**config.mk**
```make
export PLATFORM = ihp-sg13g2
export DESIGN_NAME = task_4_shift_ext
export DESIGN_NICKNAME = d
export VERILOG_FILES = /design/src/rtl/task_4_shift_pkg.sv /design/src/rtl/key_edge.sv /design/src/rtl/task_4_shift_ext.sv
export SDC_FILE = /design/constraint.sdc
export NUM_CORES = 1
export LEC_CHECK = 0
export BUFFER_PORTS_ARGS = -buffer_cell sg13g2_buf_2
export CORE_AREA = 18 18 81 84
export CTS_BUF_LIST = sg13g2_buf_4 sg13g2_buf_8
export DETAILED_ROUTE_END_ITERATION = 16
export DIE_AREA = 0 0 99 102
export GPL_TIMING_DRIVEN = 1
export PLACE_DENSITY = 0.7
export SETUP_SLACK_MARGIN = 0.3
export SLEW_MARGIN = 20
export SYNTH_ARGS = -nofsm -noshare
export SYNTH_HDL_FRONTEND = slang
export SYNTH_SLANG_ARGS = --single-unit
```
**constraint.sdc**
```tcl
create_clock -name clk -period 0.85 [get_ports clk]
set_input_delay 0.0425 -clock clk [delete_from_list [all_inputs] [get_ports clk]]
set_output_delay 0.0425 -clock clk [all_outputs]
set_load 0.02 [all_outputs]
```
**src/rtl/task_4_shift_pkg.sv**
```systemverilog
// Shared definitions for the task_4_shift_ext shift register.
// Holds the auto-repeat state encoding, parameter defaults and a counter-width helper.
package task_4_shift_pkg;

    typedef enum logic [1:0] {
        IDLE,
        DELAY,
        REPEAT
    } rep_state_t;

    localparam int WIDTH_DEFAULT      = 8;
    localparam int REPEAT_DLY_DEFAULT = 16;
    localparam int REPEAT_PER_DEFAULT = 4;

    // Bits needed to count up to the longer of the two repeat intervals.
    function automatic int rep_cnt_width(input int dly, input int per);
        return $clog2(((dly > per) ? dly : per) + 1);
    endfunction

endpackage

```
**src/rtl/key_edge.sv**
```systemverilog
// Two-flop synchronizer plus falling-edge detector for an active-low push button.
// Everything resets to 0 (pressed) so a key held through reset never yields a press.
// With TASK_4_SHIFT_AUTOREPEAT_EN the synchronized level is also exported.
module key_edge (
    input  logic clk,
    input  logic rst_n,
    input  logic key_n,
`ifdef TASK_4_SHIFT_AUTOREPEAT_EN
    output logic level,
`endif
    output logic fall
);

    logic sync1;
    logic sync2;
    logic prev;

    always_ff @(posedge clk or negedge rst_n) begin
        if (!rst_n) begin
            sync1 <= 1'b0;
            sync2 <= 1'b0;
            prev  <= 1'b0;
        end else begin
            sync1 <= key_n;
            sync2 <= sync1;
            prev  <= sync2;
        end
    end

`ifdef TASK_4_SHIFT_AUTOREPEAT_EN
    assign level = sync2;
`endif
    assign fall = prev & ~sync2;

endmodule

```
**src/rtl/task_4_shift_ext.sv**
```systemverilog
// Button-driven left/right shift register with rotate mode and a shift counter.
// Defining TASK_4_SHIFT_AUTOREPEAT_EN adds hold-to-repeat on either shift key.
module task_4_shift_ext
    import task_4_shift_pkg::*;
#(
    parameter int WIDTH      = WIDTH_DEFAULT,
    parameter int REPEAT_DLY = REPEAT_DLY_DEFAULT,
    parameter int REPEAT_PER = REPEAT_PER_DEFAULT
) (
    input  logic             clk,
    input  logic             key0_rst,
    input  logic             key1_rshift,
    input  logic             key2_lshift,
    input  logic             sw1_rshift,
    input  logic             sw0_lshift,
    input  logic             sw2_rotate,
    output logic [WIDTH-1:0] ledr,
    output logic [7:0]       shift_cnt
);

    if (WIDTH < 2 || WIDTH > 32 || REPEAT_DLY < 1 || REPEAT_PER < 1) begin : g_param_check
        $error("task_4_shift_ext: parameter out of range");
    end

    logic r_fall;
    logic l_fall;
    logic single_ev;
    logic do_shift;
    logic shift_right;

    assign single_ev = r_fall ^ l_fall;

`ifdef TASK_4_SHIFT_AUTOREPEAT_EN
    localparam int CW = rep_cnt_width(REPEAT_DLY, REPEAT_PER);

    logic          r_level;
    logic          l_level;
    logic          both_low;
    logic          held_high;
    logic          dly_done;
    logic          per_done;
    logic          rep_fire;
    rep_state_t    state;
    logic          rep_right;
    logic [CW-1:0] rep_cnt;

    key_edge u_key_r (.clk(clk), .rst_n(key0_rst), .key_n(key1_rshift), .level(r_level), .fall(r_fall));
    key_edge u_key_l (.clk(clk), .rst_n(key0_rst), .key_n(key2_lshift), .level(l_level), .fall(l_fall));

    assign both_low  = ~r_level & ~l_level;
    assign held_high = rep_right ? r_level : l_level;
    assign dly_done  = (rep_cnt == CW'(REPEAT_DLY - 1));
    assign per_done  = (rep_cnt == CW'(REPEAT_PER - 1));
    assign rep_fire  = ~both_low & ~held_high &
                       (((state == DELAY) & dly_done) | ((state == REPEAT) & per_done));

    assign do_shift    = single_ev | rep_fire;
    assign shift_right = single_ev ? r_fall : rep_right;

    // A fresh press always restarts the hold timer in the pressed direction.
    always_ff @(posedge clk or negedge key0_rst) begin
        if (!key0_rst) begin
            state     <= IDLE;
            rep_right <= 1'b0;
            rep_cnt   <= '0;
        end else if (single_ev) begin
            state     <= DELAY;
            rep_right <= r_fall;
            rep_cnt   <= '0;
        end else if (state != IDLE && (both_low || held_high)) begin
            state   <= IDLE;
            rep_cnt <= '0;
        end else begin
            case (state)
                DELAY: begin
                    if (dly_done) begin
                        state   <= REPEAT;
                        rep_cnt <= '0;
                    end else begin
                        rep_cnt <= rep_cnt + CW'(1);
                    end
                end
                REPEAT: begin
                    if (per_done) rep_cnt <= '0;
                    else          rep_cnt <= rep_cnt + CW'(1);
                end
                default: rep_cnt <= '0;
            endcase
        end
    end
`else
    key_edge u_key_r (.clk(clk), .rst_n(key0_rst), .key_n(key1_rshift), .fall(r_fall));
    key_edge u_key_l (.clk(clk), .rst_n(key0_rst), .key_n(key2_lshift), .fall(l_fall));

    assign do_shift    = single_ev;
    assign shift_right = r_fall;
`endif

    // Rotate mode feeds the bit falling off one end back into the other.
    always_ff @(posedge clk or negedge key0_rst) begin
        if (!key0_rst) begin
            ledr      <= '0;
            shift_cnt <= 8'd0;
        end else if (do_shift) begin
            if (shift_right)
                ledr <= {(sw2_rotate ? ledr[0] : sw1_rshift), ledr[WIDTH-1:1]};
            else
                ledr <= {ledr[WIDTH-2:0], (sw2_rotate ? ledr[WIDTH-1] : sw0_lshift)};
            shift_cnt <= shift_cnt + 8'd1;
        end
    end

endmodule

```
Word level (Yosys, flattened, before mapping) --
Index checks and enable logic that the tools add are counted.
Cells by class: $add $sub $neg 1, $mul 0, divide/modulo/power cells 0, $lt $le $gt $ge 0, eq/ne operators 0, shift-type cells 0, multiplexer cells 3, bitwise operators 5, reduce and logical (&&, ||, !) cells 0
Operators by type and width (count):
- adder 8 x 1 -> 8 bit (second input constant) | 1
- 2-to-1 mux 8 bit | 1
- AND 1 bit | 2
- 2-to-1 mux 1 bit | 2
- inverter 1 bit | 2
- XOR 1 bit | 1
Word-level totals: flip-flop bits (word level) 22, latch bits 0, bits in writable memories 0, memory bits (read-only) 0, input bits 7, logic and storage cells 17, memories 0

Depth between registers and ports, before layout --
Gate-level depths: netlist of the first run.
word-level depth 3, depth in mapped cells 5, depth with buffers taken out 4

Hierarchy --
A second synthesis of the first run with hierarchy kept.
Second synthesis, totals: cell total of the unflattened synthesis 78, area, all modules 1711.0 µm²
Modules (own cells, without submodules):
- task_4_shift_ext | instances 1, cells each 70, area an instance 1391.6 µm², seq. area each 783.8 µm²
- key_edge | instances 2, cells each 4, area an instance 159.7 µm², seq. area each 147.0 µm²

Worst setup path after synthesis of the first run --
OpenSTA, ideal clock, no wires.
path type register -> register, start register u_key_l.prev, end register shift_cnt[1], library setup time 0.127 ns, arrival 0.803 ns, path slack -0.080 ns, stages on the path, launching flop included 6, path buffers 1, clock period less this slack 0.930 ns, cell sequence dfrbpq_1 -> nor2b_2 -> xor2_1 -> buf_8 -> nand2_2 -> xnor2_1
On the way: word-level cells in the longest chain between the ends 2
Ends and longest elaborated chain:
- start, declared | RTL line key_edge.sv:16 | logic prev;
- start signal, assigned | RTL line key_edge.sv:26 | prev <= sync2;
- AND 1 bit | RTL line key_edge.sv:33 | assign fall = prev & ~sync2;
- XOR 1 bit | RTL line task_4_shift_ext.sv:31 | assign single_ev = r_fall ^ l_fall;
- end signal, assigned | RTL line task_4_shift_ext.sv:109 | shift_cnt <= shift_cnt + 8'd1;
- end, declared | RTL line task_4_shift_ext.sv:18 | output logic [7:0] shift_cnt
Every way passes these cells. A chain may end at the register's enable or synchronous reset.

Final worst setup path of the first run --
start register u_key_l.prev, end register ledr[5]
On the way: word-level cells in the longest chain between the ends 2
Ends and longest elaborated chain:
- AND 1 bit | RTL line key_edge.sv:33
- XOR 1 bit | RTL line task_4_shift_ext.sv:31
- end signal, assigned | RTL line task_4_shift_ext.sv:106 | ledr <= {(sw2_rotate ? ledr[0] : sw1_rshift), ledr[WIDTH-1:1]};
- end signal, assigned | RTL line task_4_shift_ext.sv:108 | ledr <= {ledr[WIDTH-2:0], (sw2_rotate ? ledr[WIDTH-1] : sw0_lshift)};
- end, declared | RTL line task_4_shift_ext.sv:17 | output logic [WIDTH-1:0] ledr,
Every way passes these cells.

==> metrics.md, run 1 <==
| Metric | Value |
|---|---|
| Crit path max-delay family | simple AND/OR/NAND/NOR gates |
| Ys flop type | dfrbpq_1 |
| WL Metal4 | 22 um |
| Sequential cell area | 0.001105 sq mm |
| Hold Path Class | in -> async |
| Starting density of the core | 0.4145 |
| Reg clk slew, reported paths | 0.04 ns |
| First-pass GRT wire length | 5155 um |
| Top-Level Pins | 23 |
| Post-route clock period utilization | 1.126 |
| Critical path class | reg -> reg |
| Worst path depth | 8 |
| Measured slew at the worst slew-check pin | 0.2077 ns |
| Data arrival time of the worst path | 1.04 ns |
| PortBufs | 22 |
| Total CTS buffers | 5 |
| Sequential share of the synthesized area | 0.6485 |
| Critical-path top delay cell | dfrbpq_1 |
| Cell Pwr Density | 1386 mW/mm^2 |
| Reg2reg setup slack | -0.11 ns |
| Die Height | 102 um |
| CP peak stage delay | 0.18 ns |
| Via density | 5.201 |
| Syn Nets | 87 |
| Metal3 WL | 1387 um |
| Share of layout cells above drive strength 1 | 0.6181 |
| Final Core Density | 0.6833 |
| Top cells by count, synth | 24 x nor2_1, 22 x dfrbpq_1, 8 x nor3_1, 7 x xnor2_1, 4 x nand4_1 |
| Most frequent CP cell | buf_2 |
| Worst clock skew | 0.003172 ns |
| WL Metal2 | 1959 um |
| CP max FO | 8 |
| Gpl congestion | 0.5095 |
| Mapped Area | 0.001662 sq mm |
| Violated checks | negative setup slack |
| Worst-Skew Late Latency | 0.19 ns |
| Ant. Diodes | 0 |
| H-tree Lvls | 2 |
| DRC errors left | 0 |
| Setup WS pre-CTS | -0.05599 ns |
| Overall routing resource usage | 0.04902 |
| Fin. max-slew vios | 0 |
| Fillers | 172 |
| R2R depth | 8 |
| R2r startpoint | u_key_l.prev |
| Tapcells | 0 |
| Startpoint Class | flip-flop |
| Core ar. | 0.004010 sq mm |
| Iter 0 DRT Violations | 27 |
| # nets final | 151 |
| Count leader, synth | nor2_1 |
| WL/cell | 23.40 um |
| Netlist cell types | 14 |
| Fraction of synthesized cell area taken by the top area cell type | 0.6485 |
| Area leader, netlist | dfrbpq_1 |
| DIE WIDTH | 99 um |
| Synth warnings | 1 |
| Detailed Routing Iterations Pass 1 | 4 |
| Max-fanout violation count | 0 |
| R2R Path End | ledr[5] |
| Worst hold slack | 0.09915 ns |
| TNS Setup | -1.043 ns |
| Final hold vios | 0 |
| Worst path bufs/invs | 4 |
| Detailed-route via count | 749 |
| Total congestion overflow | 0 |
| Synth-to-Final Area Change | 64.85% |
| Clk buf depth | 2 |
| Crit-path cells | nor2b_2 -> buf_1 -> buf_2 -> buf_2 -> nand2b_1 -> buf_8 -> nor2_2 -> nor3_2 |
| Post-route ant nets | 0 |
| CP Capture Type | flip-flop |
| Row cnt | 17 |
| Sink Count | 22 |
| Total wire length | 3369 um |
| Worst Slack Setup Final | -0.1068 ns |
| Post-Layout Cell Count | 144 |
| DP Cell Count | 112 |
| Fmax | 1045 MHz |
| Slew HR | 0.9172 |
| Peak supply drop | 13.20 mV |
| Post-route minimum period | 0.9568 ns |
| Hpwl dp | 1968 um |
| Max-capacitance violation count | 0 |
| CP required | 0.93 ns |
| Area occupied by multi-input gates | 702.2 sq um |
| Post-Syn Instances | 80 |
| CTS Root Cell | buf_4 |
| Number of global-route vias before repair | 786 |
| Syn Area/Cell | 20.77 sq um |
| CTS tree | done |
| Flop and latch count out of synthesis | 22 |
| Setup violators final | 16 |
| Leak | 0.1096 uW |
| Synth area leaders | dfrbpq_1 65%, nor2_1 10%, xnor2_1 6.1% |
| Die ar. | 0.01010 sq mm |
| Initial antenna violation count | 0 |
| Largest net degree at the start of global routing | 9 |
| RSZ-0062 raised after global routing | yes |
| Run status | finished with violations |
## metal layers
| layer | vias to the layer above | share of wire | track usage |
|---|---|---|---|
| Metal1 | 413 | - | - |
| Metal2 | 328 | 0.58 | 0.1279 |
| Metal3 | 8 | 0.41 | 0.07358 |
| Metal4 | 0 | 0.0065 | 0 |
| Metal5 | - | 0 | 0 |
## cell families after synthesis
| kind of cell | Yosys count | synth area share |
|---|---|---|
| DFF | 22 | 0.6485 |
| and+or+nand+nor | 46 | 0.2369 |
| xor gates and xnor gates | 9 | 0.07860 |
| buffers and inverters | 1 | 0.01419 |
| muxes | 2 | 0.02183 |
## report_power, final
part | internal (uW) | switching (uW)
Sequential | 1760 | 193
Clock | 224 | 224
Combinational | 894 | 497
## per-stage QoR
stage	cell area, sq um	total power (uW)
after floorplan	1662	2206
after global placement	1923	2498
after detailed placement	1923	2516
after CTS	2538	3558
after global routing	2740	3981
final	2740	3797
## registers in the layout (all words and copies together), names as in the netlist
| name | cells |
|---|---|
| shift_cnt | 8 |
| u_key_l.prev | 1 |
| u_key_l.sync2 | 1 |
| u_key_r.sync2 | 1 |
| u_key_l.sync1 | 1 |
| u_key_r.prev | 1 |
| u_key_r.sync1 | 1 |
| ledr | 8 |
## placed cells by master, fill, tap and decap left out
cell type,synthesis,final
nand3_1,2,2
nand2b_1,2,2
mux2_1,2,2
buf_2,0,12
buf_4,0,6
and3_1,1,1
and2_1,2,2
buf_8,1,21
buf_16,0,1
nand4_1,4,4
nand2_2,1,1
nor3_2,0,8
xor2_1,2,2
xnor2_1,7,7
nor2b_2,2,2
inv_1,0,2
dfrbpq_2,0,15
nor2_2,0,23
buf_1,0,21
nor2_1,24,1
dlygate4sd3_1,0,2
dfrbpq_1,22,7
## how the worst max path moves through the flow
stage | slack, ns | endpoint | startpoint
final | -0.11 | ledr[5] | u_key_l.prev
after CTS | -0.05 | shift_cnt[7] | u_key_l.prev
after detailed placement | -0.06 | shift_cnt[7] | u_key_l.prev
after global placement | -0.02 | shift_cnt[4] | u_key_l.prev
after floorplan | -0.08 | shift_cnt[1] | u_key_l.prev
after global routing | -0.17 | ledr[5] | u_key_l.prev
## what timing repair did
action / in CTS / in global routing
setup buffers: 13 / 10
setup endpoints to repair: 31 / 32
hold buffers: 2 / 0
resized for setup: 65 / 15
endpoints found under the hold margin: 2 / 0
pin swaps: 16 / 6
## area by class of cell
class | count | area share
Sequential cell | 22 | 0.4033
Clock buffer | 5 | 0.02649
Clock inverter | 2 | 0.003974
Timing Repair Buffer | 58 | 0.3099
Multi-Input combinational cell | 57 | 0.2563
(Power assumes the default switching activity.)
==> inputs of run 2 (changes only) <==
- SKIP_CTS_REPAIR_TIMING: default -> 1
==> run 2 against run 1 <==
The flow still finishes with violations (negative setup slack). Fmax up 6.7%. Sequential cell count is the same. Final cell count is 12% lower. Register-to-register slack better by 0.06 ns. Clock skew decreased by 0.0015 ns. Total power shrank 6.4%. Sequential power is essentially flat. Highest routed layer unchanged.
==> metrics.md, run 2 (synthesized netlist as in run 1, its figures left out) <==
| Metric | Value |
|---|---|
| Run status | finished with violations |
| Violated checks | negative setup slack |
| Hold Path Class | in -> async |
| Row cnt | 17 (unchanged) |
| Number of global-route vias before repair | 688 (-12%) |
| Finished layout cell area | 0.002446 sq mm (-11%) |
| Startpoint Class | flip-flop |
| CTS Root Cell | buf_4 |
| Detailed Routing Iterations Pass 1 | 4 (unchanged) |
| Fin. max-slew vios | 0 (unchanged) |
| Ant. Diodes | 0 (unchanged) |
| Core ar. | 0.004010 sq mm (unchanged) |
| H-tree Lvls | 2 (unchanged) |
| Fmax | 1115 MHz (+6.7%) |
| Worst hold slack | 0.09881 ns (-0.0003398 ns) |
| Most common cell after layout, fill and taps aside | nor2_1 |
| Share of layout cells above drive strength 1 | 0.5039 (-0.1141) |
| Gpl congestion | 0.5095 (unchanged) |
| DRC errors left | 0 (unchanged) |
| Synth-to-Final Area Change | 47.16% |
| DIE WIDTH | 99 um (unchanged) |
| Detailed-route via count | 709 (-5.3%) |
| Crit. Startpoint | u_key_l.prev |
| Top-Level Pins | 23 (unchanged) |
| First-pass GRT wire length | 4327 um (-16%) |
| Worst-Skew Late Latency | 0.19 ns (about the same) |
| Die ar. | 0.01010 sq mm (unchanged) |
| Die Height | 102 um (unchanged) |
| Top Registers | ledr x8, shift_cnt x8 |
| CP Capture Type | flip-flop |
| Post-route minimum period | 0.8966 ns (-0.06016 ns) |
| Max-capacitance violation count | 0 (unchanged) |
| Total wire length | 3086 um (-8.4%) |
| WL/cell | 24.30 um (+3.9%) |
| Total congestion overflow | 0 (unchanged) |
| R2R Path End | shift_cnt[4] |
| Overall routing resource usage | 0.04109 (-0.007927) |
| Fillers | 194 (+13%) |
| Tapcells | 0 (unchanged) |
| Gr busiest metal | Metal2 |
| Most frequent cells in the layout | 18 x nor2_1, 15 x buf_8, 14 x dfrbpq_2, 12 x buf_2, 9 x buf_1 |
| CP max FO | 8 (unchanged) |
| GRT Metal3 Usage | 0.06466 (-0.008919) |
| PortBufs | 22 (unchanged) |
| R2R depth | 5 (-3) |
| Reg2reg setup slack | -0.05 ns (+0.06 ns) |
| Via density | 5.583 (+7.3%) |
| Worst clock skew | 0.001665 ns (-0.001507 ns) |
| Metal4 Use GR | 0 (unchanged) |
| Metal2 usage | 0.1034 (-0.02445) |
| Placement-stage cell area | 0.001923 sq mm (unchanged) |
| Reg clk slew, reported paths | 0.04 ns (about the same) |
| CTS tree | done |
| Iter 0 DRT Violations | 43 (+59%) |
| Starting density of the core | 0.4145 (unchanged) |
| Leak | 0.1216 uW (+11%) |
| Slew HR | 0.9189 (+0.001732) |
| Setup violators final | 12 (-4) |
| CP required | 0.93 ns (about the same) |
| Clk buf depth | 2 (unchanged) |
| R2r startpoint | u_key_l.prev |
| Final hold vios | 0 (unchanged) |
| Measured slew at the worst slew-check pin | 0.2033 ns (-0.004343 ns) |
| Data arrival time of the worst path | 0.97 ns (-0.07 ns) |
| Cell Pwr Density | 1453 mW/mm^2 (+4.9%) |
| Critical path class | reg -> reg |
| Peak supply drop | 7.464 mV (-43%) |
| RSZ-0062 raised after global routing | yes |
| Post-route clock period utilization | 1.055 (-0.07078) |
| Worst Slack Setup Final | -0.04664 ns (+0.06016 ns) |
| Hpwl dp | 1968 um (unchanged) |
| Total CTS buffers | 5 (unchanged) |
| Max-fanout violation count | 0 (unchanged) |
| Post-route ant nets | 0 (unchanged) |
| Largest net degree at the start of global routing | 9 (unchanged) |
| CP Capture Point | shift_cnt[4] |
| # nets final | 134 (-11%) |
| Initial antenna violation count | 0 (unchanged) |
| Sink Count | 22 (unchanged) |
-- run 2: report_power, final --
part / internal (uW) / switching, uW
registers: 1760 / 196
logic: 736 / 420
clock network: 224 / 220
total: 2720 / 836
-- run 2: how the worst min path moves through the flow --
stage                            from             to  depth (start not counted)
after floorplan           key2_lshift  u_key_l.sync1                          0
after global placement    key1_rshift  u_key_r.sync1                          1
after detailed placement  key1_rshift  u_key_r.sync1                          1
after CTS                 key1_rshift  u_key_r.sync1                          1
after global routing         key0_rst        ledr[7]                          1
final                        key0_rst        ledr[7]                          1
-- run 2: through the flow --
| step | total power, uW | std cells | TNS [ns] | util | setup WS (ns) |
|---|---|---|---|---|---|
| after floorplan | 2206 | 80 | -0.6890 | - | -0.07514 |
| after global placement | 2498 | 112 | -0.07700 | 0.4796 | -0.02328 |
| after detailed placement | 2516 | 112 | -0.2572 | 0.4796 | -0.05599 |
| after CTS | 2971 | 119 | -0.4263 | 0.5005 | -0.07365 |
| after global routing | 3724 | 127 | -1.330 | 0.6100 | -0.1244 |
| final | 3554 | 127 | -0.2775 | 0.6100 | -0.04664 |
-- run 2: final cells by class --
cell class	count	area, sq um	area share
clock buffers	5	72.58	0.02967
clock inverters	2	10.89	0.004451
multi-input cells	57	624.2	0.2552
flip-flops and latches	22	1103	0.4510
repair buffers	41	635.0	0.2596
-- run 2: metal layers --
layer   part of all wire  routed length (um)  vias to the layer above
Metal4             0.027                  83                        0
Metal5                 0                   0                        -
Metal2              0.55                1689                      318
Metal1                 -                   -                      376
Metal3              0.43                1313                       15
-- run 2: worst max-delay path, cell delays in order, from the launching register on --
cell and delay [ns]:
dfrbpq_1 0.17, nor2b_2 0.11, xor2_1 0.13, buf_4 0.14
nand4_1 0.13, xnor2_1 0.11
